This run uses the IHP SG13G2 PDK with a modified .lib file. The gates' delay, capacitance and power values were changed, so the results differ from those of the original IHP SG13G2. The other PDK files (.lef, .gds, wire RC) are unchanged.

File: config.mk
export PLATFORM = ihp-sg13g2
export DESIGN_NAME = pin_keypad
export DESIGN_NICKNAME = d
export VERILOG_FILES = /design/src/rtl/pin_keypad.sv
export SDC_FILE = /design/constraint.sdc
export NUM_CORES = 1
export LEC_CHECK = 0
export BUFFER_PORTS_ARGS = -buffer_cell sg13g2_buf_2
export CAP_MARGIN = 20
export CORE_MARGIN = 20
export CORE_UTILIZATION = 44
export CTS_CLUSTER_SIZE = 5
export DETAILED_ROUTE_END_ITERATION = 10
export LIB_FILES = /design/modified/sg13g2_stdcell_typ_1p20V_25C.lib
export SYNTH_ARGS = -nofsm -noshare
export SYNTH_HDL_FRONTEND = slang
export SYNTH_SLANG_ARGS = --single-unit
File: constraint.sdc
create_clock -name Clk -period 0.8 [get_ports Clk]
set_input_delay 0.2 -clock Clk [delete_from_list [all_inputs] [get_ports Clk]]
set_output_delay 0.2 -clock Clk [all_outputs]
set_load 0.01 [all_outputs]
File: src/rtl/pin_keypad.sv
// pin_keypad: two-digit BCD PIN entry stage with clear, reject and inactivity timeout.
// Optional PIN_KEYPAD_SHIFT_EN: a third digit shifts the buffer instead of being rejected.
module pin_keypad #(
  parameter int TIMEOUT_CYCLES = 64,
  parameter int CNT_W          = 16
) (
  input  logic       Clk,
  input  logic       Reset,
  input  logic [3:0] Key,
  input  logic       Key_press,
  output logic [7:0] Pin,
  output logic       enterPin,
  output logic [1:0] Digit_count,
  output logic       Error
);
  typedef enum logic [1:0] {EMPTY = 2'd0, ONE = 2'd1, TWO = 2'd2} state_t;
  state_t           r_state;
  logic [7:0]       r_buf;
  logic [CNT_W-1:0] r_timer;
  logic             r_press_q;
  logic             w_event;
  logic             w_digit;
  logic             w_expire;
  assign w_event     = Key_press & ~r_press_q;
  assign w_digit     = Key <= 4'd9;
  assign w_expire    = (r_state != EMPTY) && (r_timer == CNT_W'(TIMEOUT_CYCLES - 1));
  assign Digit_count = r_state;
  always_ff @(posedge Clk or negedge Reset) begin
    if (!Reset) begin
      r_state   <= EMPTY;
      r_buf     <= 8'h00;
      r_timer   <= '0;
      r_press_q <= 1'b0;
      Pin       <= 8'h00;
      enterPin  <= 1'b0;
      Error     <= 1'b0;
    end else begin
      r_press_q <= Key_press;
      enterPin  <= 1'b0;
      Error     <= 1'b0;
      r_timer   <= (w_event || r_state == EMPTY || w_expire) ? '0 : r_timer + CNT_W'(1);
      if (w_event) begin
        if (w_digit) begin
          case (r_state)
            EMPTY: begin
              r_buf   <= {Key, 4'h0};
              r_state <= ONE;
            end
            ONE: begin
              r_buf   <= {r_buf[7:4], Key};
              r_state <= TWO;
            end
            default: begin
`ifdef PIN_KEYPAD_SHIFT_EN
              r_buf <= {r_buf[3:0], Key};
`else
              Error <= 1'b1;
`endif
            end
          endcase
        end else if (Key == 4'hA) begin
          r_buf   <= 8'h00;
          r_state <= EMPTY;
        end else if (Key == 4'hB) begin
          // only a full two-digit entry reaches the controller
          if (r_state == TWO) begin
            Pin      <= r_buf;
            enterPin <= 1'b1;
          end else begin
            Error <= 1'b1;
          end
          r_buf   <= 8'h00;
          r_state <= EMPTY;
        end else begin
          Error <= 1'b1;
        end
      end else if (w_expire) begin
        r_buf   <= 8'h00;
        r_state <= EMPTY;
        Error   <= 1'b1;
      end
    end
  end
endmodule

File: ihp-sg13g2_excerpts/config.mk
# From ihp-sg13g2/config.mk (excerpt)
# A value set with ?= is a default, which the design's own settings replace.
export DONT_USE_CELLS += \
sg13g2_lgcp_1 \
sg13g2_sighold \
sg13g2_slgcp_1 \
sg13g2_dfrbp_2
export IO_PLACER_V ?= Metal2
export IO_PLACER_H ?= Metal3
export CORE_MARGIN ?= 17.5
export PLACE_DENSITY ?= 0.65
export MIN_ROUTING_LAYER    ?= Metal2
export MAX_ROUTING_LAYER    ?= Metal5
File: ihp-sg13g2_excerpts/tech.lef
# From ihp-sg13g2/lef/sg13g2_tech.lef (excerpt)
LAYER Metal1
  TYPE ROUTING ;
  DIRECTION HORIZONTAL ;
  PITCH 0.42 ;
  WIDTH 0.16 ;
END Metal1
LAYER Metal2
  TYPE ROUTING ;
  DIRECTION VERTICAL ;
  PITCH 0.48 ;
  WIDTH 0.20 ;
END Metal2
LAYER Metal3
  TYPE ROUTING ;
  DIRECTION HORIZONTAL ;
  PITCH 0.42 ;
  WIDTH 0.20 ;
END Metal3
LAYER Metal4
  TYPE ROUTING ;
  DIRECTION VERTICAL ;
  PITCH 0.48 ;
  WIDTH 0.20 ;
END Metal4
LAYER Metal5
  TYPE ROUTING ;
  DIRECTION HORIZONTAL ;
  PITCH 0.42 ;
  WIDTH 0.20 ;
END Metal5
# From ihp-sg13g2/lef/sg13g2_stdcell.lef (excerpt)
SITE CoreSite
  CLASS CORE ;
  SIZE 0.48 BY 3.78 ;
END CoreSite
File: ihp-sg13g2_excerpts/setRC.tcl
# From ihp-sg13g2/setRC.tcl (excerpt)
# Resistance in kohm and capacitance in pF, per um of wire. Final timing uses extracted values instead.
set_layer_rc -layer Metal2 -resistance 2.53519E-03 -capacitance 1.69121E-04
set_layer_rc -layer Metal3 -resistance 1.54329E-03 -capacitance 1.82832E-04
set_layer_rc -layer Metal4 -resistance 6.31424E-04 -capacitance 1.66454E-04
set_layer_rc -layer Metal5 -resistance 6.84051E-04 -capacitance 8.57431E-05
set_wire_rc -signal -resistance 2.07259E-03 -capacitance 1.73072E-04
set_wire_rc -clock -resistance 2.48603E-03 -capacitance 1.44812E-04
File: ihp-sg13g2_excerpts/modified/cells.lib
/* Modified .lib (not the original IHP SG13G2 values) */
/* An excerpt, not the whole library; the values are the modified ones that the flow read. Cells:
   for some kinds of gate, the type with the most instances after synthesis of the first run. Some
   cells of the worst setup path after synthesis of the first run are included. Delay tables are
   given for some arcs of that path, cut to the rows and columns near its slews and loads. Of an
   arc's conditions, only those that set its delay on the path are kept. The other tables are
   samples, cut to their first index points. Other cells, attributes and tables are omitted. */
/* /design/modified/sg13g2_stdcell_typ_1p20V_25C.lib (modified) */
library (sg13g2_stdcell_typ_1p20V_25C) {
  delay_model : table_lookup;
  capacitive_load_unit (1,pf);
  leakage_power_unit : "1pW";
  time_unit : "1ns";
  voltage_unit : "1V";
  nom_voltage : 1.2;
  power_lut_template (POWER_7x7ds1) {
    variable_1 : input_transition_time;
    variable_2 : total_output_net_capacitance;
  }
  lu_table_template (TIMING_DELAY_7x7ds1) {
    variable_1 : input_net_transition;
    variable_2 : total_output_net_capacitance;
  }
  power_lut_template (passive_POWER_7x1ds1) {
    variable_1 : input_transition_time;
  }
  cell (sg13g2_a221oi_1) {
    area : 14.5152;
    cell_leakage_power : 94.7136;
    pin (Y) {
      direction : "output";
      function : "!((A1*A2)+(B1*B2)+C1)";
      max_capacitance : 0.3;
      timing () {
        related_pin : "A1";
        timing_sense : negative_unate;
        timing_type : combinational;
        cell_rise (TIMING_DELAY_7x7ds1) {
          index_1 ("0.0186, 0.0966, 0.174");
          index_2 ("0.001, 0.0234, 0.039");
          values ( \
            "0.074753, 0.215145, 0.311445", \
            "0.0945959, 0.23646, 0.332999", \
            "0.108368, 0.252527, 0.349271" \
          );
        }
      }
    }
    pin (A1) {
      direction : "input";
      capacitance : 0.00376752;
    }
    pin (A2) {
      direction : "input";
      capacitance : 0.00381314;
    }
    pin (B1) {
      direction : "input";
      capacitance : 0.00371415;
    }
    pin (B2) {
      direction : "input";
      capacitance : 0.00383615;
    }
    pin (C1) {
      direction : "input";
      capacitance : 0.00362699;
    }
  }
  cell (sg13g2_and4_2) {
    area : 16.3296;
    cell_leakage_power : 234.208;
    pin (X) {
      direction : "output";
      function : "(A*B*C*D)";
      max_capacitance : 0.6;
      timing () {
        related_pin : "A";
        timing_sense : positive_unate;
        timing_type : combinational;
        cell_rise (TIMING_DELAY_7x7ds1) {
          index_1 ("0.0186, 0.0966");
          index_2 ("0.001, 0.0468");
          values ( \
            "0.0882074, 0.149902", \
            "0.10802, 0.16985" \
          );
        }
      }
    }
    pin (A) {
      direction : "input";
      capacitance : 0.0021363;
    }
    pin (B) {
      direction : "input";
      capacitance : 0.00224332;
    }
    pin (C) {
      direction : "input";
      capacitance : 0.00224135;
    }
    pin (D) {
      direction : "input";
      capacitance : 0.00224739;
    }
  }
  cell (sg13g2_buf_2) {
    area : 9.072;
    cell_leakage_power : 186.991;
    pin (X) {
      direction : "output";
      function : "A";
      max_capacitance : 0.6;
      timing () {
        related_pin : "A";
        timing_sense : positive_unate;
        timing_type : combinational;
        cell_rise (TIMING_DELAY_7x7ds1) {
          index_1 ("0.0186, 0.0966");
          index_2 ("0.001, 0.0468, 0.078, 0.1296");
          values ( \
            "0.0280342, 0.063101, 0.0849835, 0.120959", \
            "0.0467542, 0.0823615, 0.10422, 0.140171" \
          );
        }
        cell_fall (TIMING_DELAY_7x7ds1) {
          index_1 ("0.0186, 0.0966");
          index_2 ("0.001, 0.0468");
          values ( \
            "0.0305239, 0.061284", \
            "0.0486644, 0.0800745" \
          );
        }
      }
    }
    pin (A) {
      direction : "input";
      capacitance : 0.00225256;
    }
  }
  cell (sg13g2_dfrbpq_1) {
    area : 48.9888;
    cell_leakage_power : 495.201;
    pin (Q) {
      direction : "output";
      function : "IQ";
      max_capacitance : 0.3;
      timing () {
        related_pin : "CLK";
        timing_sense : non_unate;
        timing_type : rising_edge;
        cell_rise (TIMING_DELAY_7x7ds1) {
          index_1 ("0.0186, 0.0966, 0.174");
          index_2 ("0.001, 0.0234, 0.039");
          values ( \
            "0.0859716, 0.121856, 0.14568", \
            "0.106636, 0.142836, 0.166724", \
            "0.120754, 0.156888, 0.180769" \
          );
        }
      }
    }
    pin (CLK) {
      direction : "input";
      capacitance : 0.00279738;
      internal_power () {
        rise_power (passive_POWER_7x1ds1) {
          index_1 ("0.0186, 0.0966");
          values ( \
            "0.0112677, 0.0108737" \
          );
        }
      }
    }
    pin (D) {
      direction : "input";
      capacitance : 0.00143382;
    }
    pin (RESET_B) {
      direction : "input";
      capacitance : 0.00513753;
    }
    ff (IQ,IQN) {
      clear : "RESET_B'";
      clocked_on : "CLK";
      next_state : "D";
    }
  }
  cell (sg13g2_inv_1) {
    area : 5.4432;
    cell_leakage_power : 38.432;
    pin (Y) {
      direction : "output";
      function : "!(A)";
      max_capacitance : 0.3;
      timing () {
        related_pin : "A";
        timing_sense : negative_unate;
        timing_type : combinational;
        cell_rise (TIMING_DELAY_7x7ds1) {
          index_1 ("0.0186, 0.0966, 0.174");
          index_2 ("0.001, 0.0234");
          values ( \
            "0.0137783, 0.0568809", \
            "0.0266884, 0.0853439", \
            "0.0331377, 0.10789" \
          );
        }
      }
    }
    pin (A) {
      direction : "input";
      capacitance : 0.00361299;
    }
  }
  cell (sg13g2_mux2_1) {
    area : 18.144;
    cell_leakage_power : 167.511;
    pin (X) {
      direction : "output";
      function : "(!S*A0)+(S*A1)";
      max_capacitance : 0.3;
      timing () {
        related_pin : "S";
        timing_sense : negative_unate;
        timing_type : combinational;
        when : "(A0 * !A1)";
        cell_fall (TIMING_DELAY_7x7ds1) {
          index_1 ("0.0186, 0.0966");
          index_2 ("0.001, 0.0234");
          values ( \
            "0.120588, 0.178075", \
            "0.149633, 0.207057" \
          );
        }
      }
    }
    pin (A0) {
      direction : "input";
      capacitance : 0.00316983;
    }
    pin (A1) {
      direction : "input";
      capacitance : 0.00328846;
    }
    pin (S) {
      direction : "input";
      capacitance : 0.00575735;
    }
  }
  cell (sg13g2_nand2_1) {
    area : 7.2576;
    cell_leakage_power : 92.62;
    pin (Y) {
      direction : "output";
      function : "!(A*B)";
      max_capacitance : 0.3;
      timing () {
        related_pin : "B";
        timing_sense : negative_unate;
        timing_type : combinational;
        cell_fall (TIMING_DELAY_7x7ds1) {
          index_1 ("0.0186, 0.0966");
          index_2 ("0.001, 0.0234");
          values ( \
            "0.0189329, 0.0692145", \
            "0.032235, 0.0891324" \
          );
        }
      }
    }
    pin (A) {
      direction : "input";
      capacitance : 0.00277049;
    }
    pin (B) {
      direction : "input";
      capacitance : 0.002859;
    }
  }
  cell (sg13g2_nor2_1) {
    area : 7.2576;
    cell_leakage_power : 60.5342;
    pin (Y) {
      direction : "output";
      function : "!(A+B)";
      max_capacitance : 0.3;
      internal_power () {
        related_pin : "B";
        rise_power (POWER_7x7ds1) {
          index_1 ("0.0186, 0.0966, 0.174");
          index_2 ("0.001, 0.0234");
          values ( \
            "0.0019538, 0.00231924", \
            "0.00188083, 0.00209769", \
            "0.00201561, 0.00207834" \
          );
        }
      }
    }
    pin (A) {
      direction : "input";
      capacitance : 0.00322312;
    }
    pin (B) {
      direction : "input";
      capacitance : 0.0030942;
    }
  }
  cell (sg13g2_nor3_1) {
    area : 9.072;
    pin (Y) {
      direction : "output";
      function : "!(A+B+C)";
      max_capacitance : 0.3;
      timing () {
        related_pin : "B";
        timing_sense : negative_unate;
        timing_type : combinational;
        cell_rise (TIMING_DELAY_7x7ds1) {
          index_1 ("0.0186, 0.0966");
          index_2 ("0.001, 0.0234");
          values ( \
            "0.0427973, 0.162099", \
            "0.0578897, 0.179336" \
          );
        }
      }
    }
    pin (A) {
      direction : "input";
      capacitance : 0.00319164;
    }
    pin (B) {
      direction : "input";
      capacitance : 0.0032036;
    }
    pin (C) {
      direction : "input";
      capacitance : 0.00307269;
    }
  }
  cell (sg13g2_o21ai_1) {
    area : 9.072;
    cell_leakage_power : 107.644;
    pin (Y) {
      direction : "output";
      function : "!((A1+A2)*B1)";
      max_capacitance : 0.3;
      timing () {
        related_pin : "A1";
        timing_sense : negative_unate;
        timing_type : combinational;
        cell_rise (TIMING_DELAY_7x7ds1) {
          index_1 ("0.0186, 0.0966");
          index_2 ("0.001, 0.0234, 0.039");
          values ( \
            "0.0534732, 0.178902, 0.264787", \
            "0.0762786, 0.204826, 0.290938" \
          );
        }
      }
    }
    pin (A1) {
      direction : "input";
      capacitance : 0.00323669;
    }
    pin (A2) {
      direction : "input";
      capacitance : 0.00320698;
    }
    pin (B1) {
      direction : "input";
      capacitance : 0.00308124;
    }
  }
  cell (sg13g2_or3_1) {
    area : 12.7008;
    cell_leakage_power : 82.9076;
    pin (X) {
      direction : "output";
      function : "(A+B+C)";
      max_capacitance : 0.3;
      timing () {
        related_pin : "C";
        timing_sense : positive_unate;
        timing_type : combinational;
        cell_fall (TIMING_DELAY_7x7ds1) {
          index_1 ("0.0186, 0.0966, 0.174");
          index_2 ("0.001, 0.0234, 0.039");
          values ( \
            "0.0889856, 0.148014, 0.178357", \
            "0.111631, 0.171174, 0.201277", \
            "0.129848, 0.190424, 0.2209" \
          );
        }
      }
    }
    pin (A) {
      direction : "input";
      capacitance : 0.00223104;
    }
    pin (B) {
      direction : "input";
      capacitance : 0.00217376;
    }
    pin (C) {
      direction : "input";
      capacitance : 0.00206665;
    }
  }
  cell (sg13g2_xnor2_1) {
    area : 14.5152;
    cell_leakage_power : 109.07;
    pin (Y) {
      direction : "output";
      function : "!(A^B)";
      max_capacitance : 0.3;
      timing () {
        related_pin : "A";
        timing_sense : non_unate;
        timing_type : combinational;
        cell_rise (TIMING_DELAY_7x7ds1) {
          index_1 ("0.0186, 0.0966");
          index_2 ("0.001, 0.0234");
          values ( \
            "0.0310058, 0.106257", \
            "0.0467045, 0.124592" \
          );
        }
      }
      internal_power () {
        related_pin : "B";
        rise_power (POWER_7x7ds1) {
          index_1 ("0.0186, 0.0966, 0.174");
          index_2 ("0.001, 0.0234, 0.039");
          values ( \
            "0.00715919, 0.00712944, 0.00696702", \
            "0.00685572, 0.00699761, 0.00696313", \
            "0.00686075, 0.00701015, 0.00696066" \
          );
        }
      }
    }
    pin (A) {
      direction : "input";
      capacitance : 0.00573423;
    }
    pin (B) {
      direction : "input";
      capacitance : 0.00519008;
    }
  }
}
# results with the modified .lib
## Use of the excerpt's cells after synthesis of the first run

Cells by type:

| cell | number | area of all instances (µm²) |
|---|---|---|
| dfrbpq_1 | 37 | 1812.6 |
| nor2_1 | 23 | 166.9 |
| nand2_1 | 18 | 130.6 |
| o21ai_1 | 14 | 127.0 |
| xnor2_1 | 11 | 159.7 |
| mux2_1 | 8 | 145.2 |
| nor3_1 | 5 | 45.4 |
| buf_2 | 4 | 36.3 |
| inv_1 | 4 | 21.8 |
| or3_1 | 3 | 38.1 |
| and4_2 | 1 | 16.3 |
| a221oi_1 | 1 | 14.5 |
| other types (13) | 44 | 459.0 |
| total | 173 | 3173.3 |

## Slew, load and delay along the worst setup path after synthesis of the first run

OpenSTA, ideal clock, no wires.

- Path kind: input-to-reg
- Arrival at the input port: 0.2000 ns

Arcs:

| cell | arc | transitions | slew at the input (ns) | load (pF) | cell delay (ns) |
|---|---|---|---|---|---|
| buf_2 | A to X | rise to rise | 0.0000 | 0.0276 | 0.0439 |
| nand2_1 | B to Y | rise to fall | 0.0332 | 0.0057 | 0.0323 |
| or3_1 | C to X | fall to fall | 0.0246 | 0.0022 | 0.0939 |
| buf_2 | A to X | fall to fall | 0.0253 | 0.0201 | 0.0450 |
| nor3_1 | B to Y | fall to rise | 0.0218 | 0.0023 | 0.0503 |
| buf_2 | A to X | rise to rise | 0.0424 | 0.0479 | 0.0697 |
| mux2_1 | S to X | rise to fall | 0.0532 | 0.0014 | 0.1346 |

- Arrival time: 0.6697 ns
- Required time: 0.7339 ns
- Slack: 0.0642 ns

# results with the modified .lib
==> summary.md, run 1 <==
| Metric | Value |
|---|---|
| P&R area growth vs syn | `13.4%` |
| Die span in x | `125 um` |
| Pre-CTS setup slack | `0.0257 ns` |
| Total gr overflow | `0` |
| Vias in the first global route | `1427` |
| P_leak | `183 nW` |
| Final total power | `4.69 mW` |
| Nets | `222` |
| Largest net degree at the start of global routing | `9` |
| Mapped cell area | `0.00317 mm^2` |
| Syn_area_per_cell | `18.3 um^2` |
| First-pass GRT wire length | `8470 um` |
| Fillers | `372` |
| Slew headroom | `0.932` |
| Sink Count | `37` |
| Drt pass-1 iters | `4` |
| CTS Buffer Depth | `2` |
| Leading cell type in the layout, fill and taps excluded | `dfrbpq_1` |
| Hold crit path type | `input port to flop` |
| Fin crit share | `0.837` |
| Cts bufs inserted | `9` |
| Clock skew | `0.00290 ns` |
| Worst R2R Setup Slack | `0.15 ns` |
| Ant diodes | `0` |
| DIE HEIGHT | `125 um` |
| CP peak stage delay | `0.15 ns` |
| Post-CTS setup buffers | `0` |
| CTS root buf | `buf_4` |
| CTS tree | `built` |
| Largest cells by area after synthesis | `dfrbpq_1 (57%), nor2_1 (5.3%), xnor2_1 (5.0%), mux2_1 (4.6%), nand2_1 (4.1%)` |
| Outcome | `completed` |
| Cell taking the most area after synthesis | `dfrbpq_1` |
| Post-synth cell types | `25` |
| VDD IR max | `7.82 mV` |
| Worst-margin pin slew | `0.172 ns` |
| Initial drt markers | `69` |
| CTS clk-pin slew, worst paths | `0.02 ns` |
| Crit. End Element | `flop` |
| Kind of critical path | `input port to flop` |
| Register area share after synthesis | `0.571` |
| Max_cap viols | `0` |
| Std cell rows | `21` |
| Final WS setup | `0.130 ns` |
| P per Cell Area | `1300 mW/mm^2` |
| RePlAce Congestion | `0.489` |
| Data arrival, critical path | `0.70 ns` |
| Setup-failing EPs final | `0` |
| Synthesized Nets | `180` |
| CP delay by family, top | `simple AND/OR/NAND/NOR gates` |
| Number of tapcells | `0` |
| Synth Instances | `173` |
| Post-Route WL | `5100 um` |
| Fmax | `1.49 GHz` |
| Pins over their fanout limit | `0` |
| Max Slew Vio Count | `0` |
| CP Buf/Inv Count | `2` |
| Starting Density | `0.473` |
| Count of cells resized by post-cts repair | `0` |
| Critical-path cell list | `buf_2 -> nand2b_1 -> or3_1 -> nor3_1 -> buf_1 -> mux2_1` |
| Design area | `0.00360 mm^2` |
| Share of cells above drive strength 1 | `0.153` |
| DPL Wire Length | `3880 um` |
| Largest fanout on the critical path | `6` |
| WL per Instance | `23.6 um` |
| Port Buf Inserts | `18` |
| Crit-path slowest cell | `mux2_1` |
| Worst-Skew Late Latency | `0.10 ns` |
| Setup TNS | `0 ns` |
| Boundary Pins | `19` |
| Commonest cells after routing, fill and taps aside | `dfrbpq_1 (37), nor2_1 (23), buf_2 (19)` |
| Startpoint Class | `input port` |
| Placed cell areas | `0.00343 mm^2` |
| Vias per inst | `6.12` |
| Initial antenna violation count | `0` |
| Core box area | `0.00671 mm^2` |
| Die ar. | `0.0156 mm^2` |
| Vias after detailed routing | `1321` |
| Minimum clock period | `0.670 ns` |
| Synthesized flop and latch total | `37` |
| Ys Warns | `1` |
| Unrepaired setup endpoints after global routing | `false` |
| Overall routing resource usage | `0.0479` |
| Top-area cell type share of the netlist area | `0.571` |
| Final hold slack | `0.152 ns` |
| Drt drc | `0` |
| CTS Hold Bufs | `0` |
| ANT nets after route | `0` |
| Number of H-tree levels | `3` |
| Worst Path Required | `0.83 ns` |
| Fin. Hold Viols | `0` |
## routing by layer
layer   global-route usage  vias to the layer above  wire length, um
Metal1                   -                      714                -
Metal2               0.116                      593             2690
Metal3              0.0798                       14             2350
Metal5                   0                        -                0
Metal4                   0                        0               59
## flip-flops by register name (all words and copies together) (netlist names)
signal       cells
r_timer         16
Pin              8
r_buf            8
Digit_count      2
Error            1
enterPin         1
r_press_q        1
## area by class of cell
| cell class | instances | area [um^2] | share of cell area |
|---|---|---|---|
| clock buffers | 12 | 174 | 0.0484 |
| multi-input cells | 126 | 1290 | 0.358 |
| flip-flops and latches | 37 | 1810 | 0.504 |
| repair buffers | 37 | 303 | 0.0842 |
| inverters | 4 | 21.8 | 0.00605 |
## Yosys cell counts (all sizes together)
master / instances
a21oi: 1
and3: 1
nor3: 6
nand4: 7
nor2: 23
nor2b: 1
a221oi: 1
inv: 4
buf: 6
xnor2: 11
nand2b: 6
xor2: 4
nand2: 18
or2: 1
o21ai: 14
dfrbpq: 37
nand3: 12
and4: 2
a22oi: 1
or3: 3
mux2: 8
nor4: 6
## metrics by stage
stage | std cells | utilization
2_1_floorplan | 173 | -
3_3_place_gp | 204 | 0.511
3_5_place_dp | 204 | 0.511
4_1_cts | 216 | 0.537
5_1_grt | 216 | 0.537
6_report | 216 | 0.537
## logic make-up (layout without fill, tap and decap cells)
group           Yosys count  in the layout  synth area share
buf+inv                  10             53            0.0229
xor+xnor                 15             15            0.0686
simple gates             86             86             0.241
flops                    37             37             0.571
mux                       8              8            0.0457
compound gates           17             17            0.0509
## final timing paths
| kind | from | cells past startpoint | endpoint |
|---|---|---|---|
| hold / removal | Key_press | 1 | r_press_q$_DFF_PN0_ |
| hold reg to reg | r_buf[4]$_DFFE_PN0P_ | 2 | r_buf[4]$_DFFE_PN0P_ |
| setup / recovery | Key_press | 6 | Pin[2]$_DFFE_PN0P_ |
| max in group asynchronous | Reset | 3 | Pin[0]$_DFFE_PN0P_ |
| min in group asynchronous | Reset | 1 | r_timer[5]$_DFF_PN0_ |
| setup reg to reg | r_timer[0]$_DFF_PN0_ | 5 | r_timer[10]$_DFF_PN0_ |
## power breakdown
part	internal (mW)	switching, mW	total (mW)
clock	0.494	0.407	0.901
sequential	3.01	0.175	3.18
combinational	0.272	0.338	0.611
No activity file was read; power rests on OpenSTA's default activity.
==> run 2, diff against run 1 <==
--- a/config.mk
+++ b/config.mk
@@ -5,6 +5,7 @@
 export SDC_FILE = /design/constraint.sdc
 export NUM_CORES = 1
 export LEC_CHECK = 0
+export ABC_AREA = 1
 export BUFFER_PORTS_ARGS = -buffer_cell sg13g2_buf_2
 export CAP_MARGIN = 20
 export CORE_MARGIN = 20
# results with the modified .lib
==> summary.md, run 2 <==
| Metric | Value |
|---|---|
| Total gr overflow | `0 (unchanged)` |
| Overall routing resource usage | `0.0460 (was 0.0479)` |
| Syn_area_per_cell | `18.5 um^2 (was 18.3 um^2)` |
| CTS clk-pin slew, worst paths | `0.02 ns (about the same)` |
| Largest registers | `r_timer (16), Pin (8), r_buf (8) (unchanged)` |
| Placed cells | `188 (was 204)` |
| Die ar. | `0.0147 mm^2 (was 0.0156 mm^2)` |
| DIE HEIGHT | `121 um (was 125 um)` |
| ANT nets after route | `0 (unchanged)` |
| Setup-failing EPs final | `0 (unchanged)` |
| Top post-synthesis cells by count | `dfrbpq_1 (37), nand2_1 (23), nor2_1 (16) (was dfrbpq_1 (37), nor2_1 (23), nand2_1 (18))` |
| Pins over their fanout limit | `0 (unchanged)` |
| XOR/XNOR share of the synthesized area | `0 (was 0.0686)` |
| Commonest cells after routing, fill and taps aside | `dfrbpq_1 (37), buf_2 (24), nand2_1 (23) (was dfrbpq_1 (37), nor2_1 (23), buf_2 (19))` |
| Fmax | `1.40 GHz (was 1.49 GHz)` |
| Setup TNS | `0 ns (unchanged)` |
| Final total power | `3.87 mW (was 4.69 mW)` |
| Boundary Pins | `19 (unchanged)` |
| Reg2Reg Depth | `11 (was 5)` |
| Share of cells above drive strength 1 | `0.210 (was 0.153)` |
| Kind of critical path | `flop to flop (was input port to flop)` |
| Starting Density | `0.476 (was 0.473)` |
| Design area | `0.00339 mm^2 (was 0.00360 mm^2)` |
| Min-delay src | `r_timer[0]$_DFF_PN0_ (was Key_press)` |
| Slew headroom | `0.943 (was 0.932)` |
| Cts bufs inserted | `9 (unchanged)` |
| CTS root buf | `buf_4 (unchanged)` |
| CTS Hold Bufs | `0 (unchanged)` |
| Largest fanout on the critical path | `7 (was 6)` |
| Minimum clock period | `0.716 ns (was 0.670 ns)` |
| Top_reg_cell synth | `dfrbpq_1 (unchanged)` |
| DPL Wire Length | `3450 um (was 3880 um)` |
| Worst r2r src | `r_timer[0]$_DFF_PN0_ (unchanged)` |
| Largest family of logic cells by synthesized area | `simple AND/OR/NAND/NOR gates (unchanged)` |
| Data arrival, critical path | `0.74 ns (was 0.70 ns)` |
| Initial antenna violation count | `0 (unchanged)` |
| RePlAce Congestion | `0.491 (was 0.489)` |
| Unrepaired setup endpoints after global routing | `false (unchanged)` |
| Startpoint Class | `flop (was input port)` |
| Number of tapcells | `0 (unchanged)` |
| Fin. Hold Viols | `0 (unchanged)` |
| Vias per inst | `5.92 (was 6.12)` |
| Port Buf Inserts | `18 (unchanged)` |
| WL per Instance | `22.4 um (was 23.6 um)` |
| Post-synthesis mux area share | `0.0498 (was 0.0457)` |
| Worst Path Required | `0.83 ns (about the same)` |
| CTS tree | `built (unchanged)` |
| Vias after detailed routing | `1213 (was 1321)` |
| CTS Buffer Depth | `2 (unchanged)` |
| Std cell rows | `20 (was 21)` |
| Largest net degree at the start of global routing | `9 (unchanged)` |
| Leading cell type in the layout, fill and taps excluded | `dfrbpq_1 (unchanged)` |
| Simple-Gate Fraction of Synth Area | `0.255 (was 0.241)` |
| P per Cell Area | `1140 mW/mm^2 (was 1300 mW/mm^2)` |
| Compound-Gate Fraction of Synth Area | `0.0454 (was 0.0509)` |
| Placed cell areas | `0.00317 mm^2 (was 0.00343 mm^2)` |
| Post-Route WL | `4590 um (was 5100 um)` |
| Largest cells by area after synthesis | `dfrbpq_1 (62%), nand2_1 (5.7%), mux2_1 (5.0%), nor2_1 (4.0%), nor3_1 (3.7%) (was dfrbpq_1 (57%), nor2_1 (5.3%), xnor2_1 (5.0%), mux2_1 (4.6%), nand2_1 (4.1%))` |
| VDD IR max | `7.07 mV (was 7.82 mV)` |
| Drt drc | `0 (unchanged)` |
| Final std cells w/o fill | `205 (was 216)` |
| Synthesized flop and latch total | `37 (unchanged)` |
| Top-area cell type share of the netlist area | `0.621 (was 0.571)` |
| Post-synth cell types | `21 (was 25)` |
| Synth Instances | `158 (was 173)` |
| R2r endpoint | `Digit_count[0]$_DFFE_PN0P_ (was r_timer[10]$_DFF_PN0_)` |
| Crit. End Element | `flop (unchanged)` |
| Core box area | `0.00613 mm^2 (was 0.00671 mm^2)` |
| Max reg flops | `16 (unchanged)` |
| Sink Count | `37 (unchanged)` |
| Drt pass-1 iters | `5 (was 4)` |
| Max Slew Vio Count | `0 (unchanged)` |
| Register area share after synthesis | `0.621 (was 0.571)` |
| Mapped cell area | `0.00292 mm^2 (was 0.00317 mm^2)` |
| Worst-Skew Late Latency | `0.10 ns (about the same)` |
| Worst-margin pin slew | `0.142 ns (was 0.172 ns)` |
| P_leak | `163 nW (was 183 nW)` |
| First-pass GRT wire length | `7240 um (was 8470 um)` |
| Ys Warns | `1 (unchanged)` |
| WHS Endpoint | `r_timer[0]$_DFF_PN0_ (was r_press_q$_DFF_PN0_)` |
| Fin crit share | `0.896 (was 0.837)` |
| Worst R2R Setup Slack | `0.08 ns (was 0.15 ns)` |
| Nets | `211 (was 222)` |
| Initial drt markers | `95 (was 69)` |
| Cell count of the worst hold path | `1 (unchanged)` |
| Number of H-tree levels | `3 (unchanged)` |
| Ant diodes | `0 (unchanged)` |
| Most common cell in the netlist | `dfrbpq_1 (unchanged)` |
| Final hold slack | `0.152 ns (about the same)` |
| Die span in x | `121 um (was 125 um)` |
| P&R area growth vs syn | `16.4% (was 13.4%)` |
| Synthesized Nets | `165 (was 180)` |
| Outcome | `completed (unchanged)` |
| Hold crit path type | `flop to flop (was input port to flop)` |
| Cell taking the most area after synthesis | `dfrbpq_1 (unchanged)` |
| Vias in the first global route | `1246 (was 1427)` |
| Clock skew | `0.00266 ns (was 0.00290 ns)` |
| Max_cap viols | `0 (unchanged)` |
| Most flop-heavy register | `r_timer (unchanged)` |
run 2: cell count changes after synthesis, moves of 5 or more:
cell / before / now
inv_1: 4 / 14
nand3_1: 12 / 4
nand2_1: 18 / 23
and2_1: 0 / 5
nor3_1: 5 / 12
o21ai_1: 14 / 5
nor2_1: 23 / 16
xnor2_1: 11 / 0
run 2: cell families (layout without fill, tap and decap cells):
family | count (synthesis) | after routing
DFF | 37 | 37
and+or+nand+nor | 85 | 85
buffers and inverters | 15 | 62
muxes | 8 | 8
AOI/OAI and AO/OA | 13 | 13
run 2: report_power, final:
| part | switching (mW) | internal, mW | total, mW |
|---|---|---|---|
| Combinational | 0.140 | 0.0934 | 0.233 |
| Clock | 0.411 | 0.494 | 0.905 |
| Sequential | 0.0470 | 2.69 | 2.73 |
| Total | 0.597 | 3.28 | 3.87 |
run 2: through the flow:
step | worst slack [ns] | util
after floorplan | 0.0851 | -
after global placement | 0.0495 | 0.517
after detailed placement | 0.0397 | 0.517
after CTS | 0.0322 | 0.546
after global routing | 0.00751 | 0.554
final | 0.0835 | 0.554
run 2: cell type report:
class	instances	area, um^2
inverters	14	76.2
repair buffers	36	305
flip-flops and latches	37	1810
fillers	341	2740
multi-input cells	106	1030
clock buffers	12	174
run 2: worst max-delay path by stage:
stage / from / endpoint / cells past startpoint
3_5_place_dp: Key_press / Pin[0]$_DFFE_PN0P_ / 8
3_3_place_gp: Key_press / Pin[2]$_DFFE_PN0P_ / 8
6_report: r_timer[0]$_DFF_PN0_ / Digit_count[0]$_DFFE_PN0P_ / 11
4_1_cts: r_timer[0]$_DFF_PN0_ / r_buf[7]$_DFFE_PN0P_ / 10
2_1_floorplan: Key_press / Pin[0]$_DFFE_PN0P_ / 7
5_1_grt: r_timer[0]$_DFF_PN0_ / Digit_count[1]$_DFFE_PN0P_ / 12
run 2: critical path, stage by stage (launching register included):
cell	delay (ns)
dfrbpq_1	0.11
nand3_1	0.05
nor2b_2	0.05
nand2_1	0.04
inv_1	0.05
nand2_1	0.04
inv_1	0.03
nand4_1	0.04
buf_2	0.04
a21oi_2	0.05
nand2_2	0.06
a21oi_1	0.07
run 2: routing by layer:
metal,share of wire,wire (um),vias to the layer above,global-route usage
Metal1,-,-,644,-
Metal2,0.52,2360,545,0.111
Metal3,0.46,2110,21,0.0773
Metal4,0.023,106,3,0
Metal5,0.0017,8,-,0
run 2: what timing repair did:
| item | in CTS | in global routing |
|---|---|---|
| setup buffers | 0 | 5 |
| endpoints found under the setup margin | 0 | 19 |
| gates resized for setup | 0 | 1 |
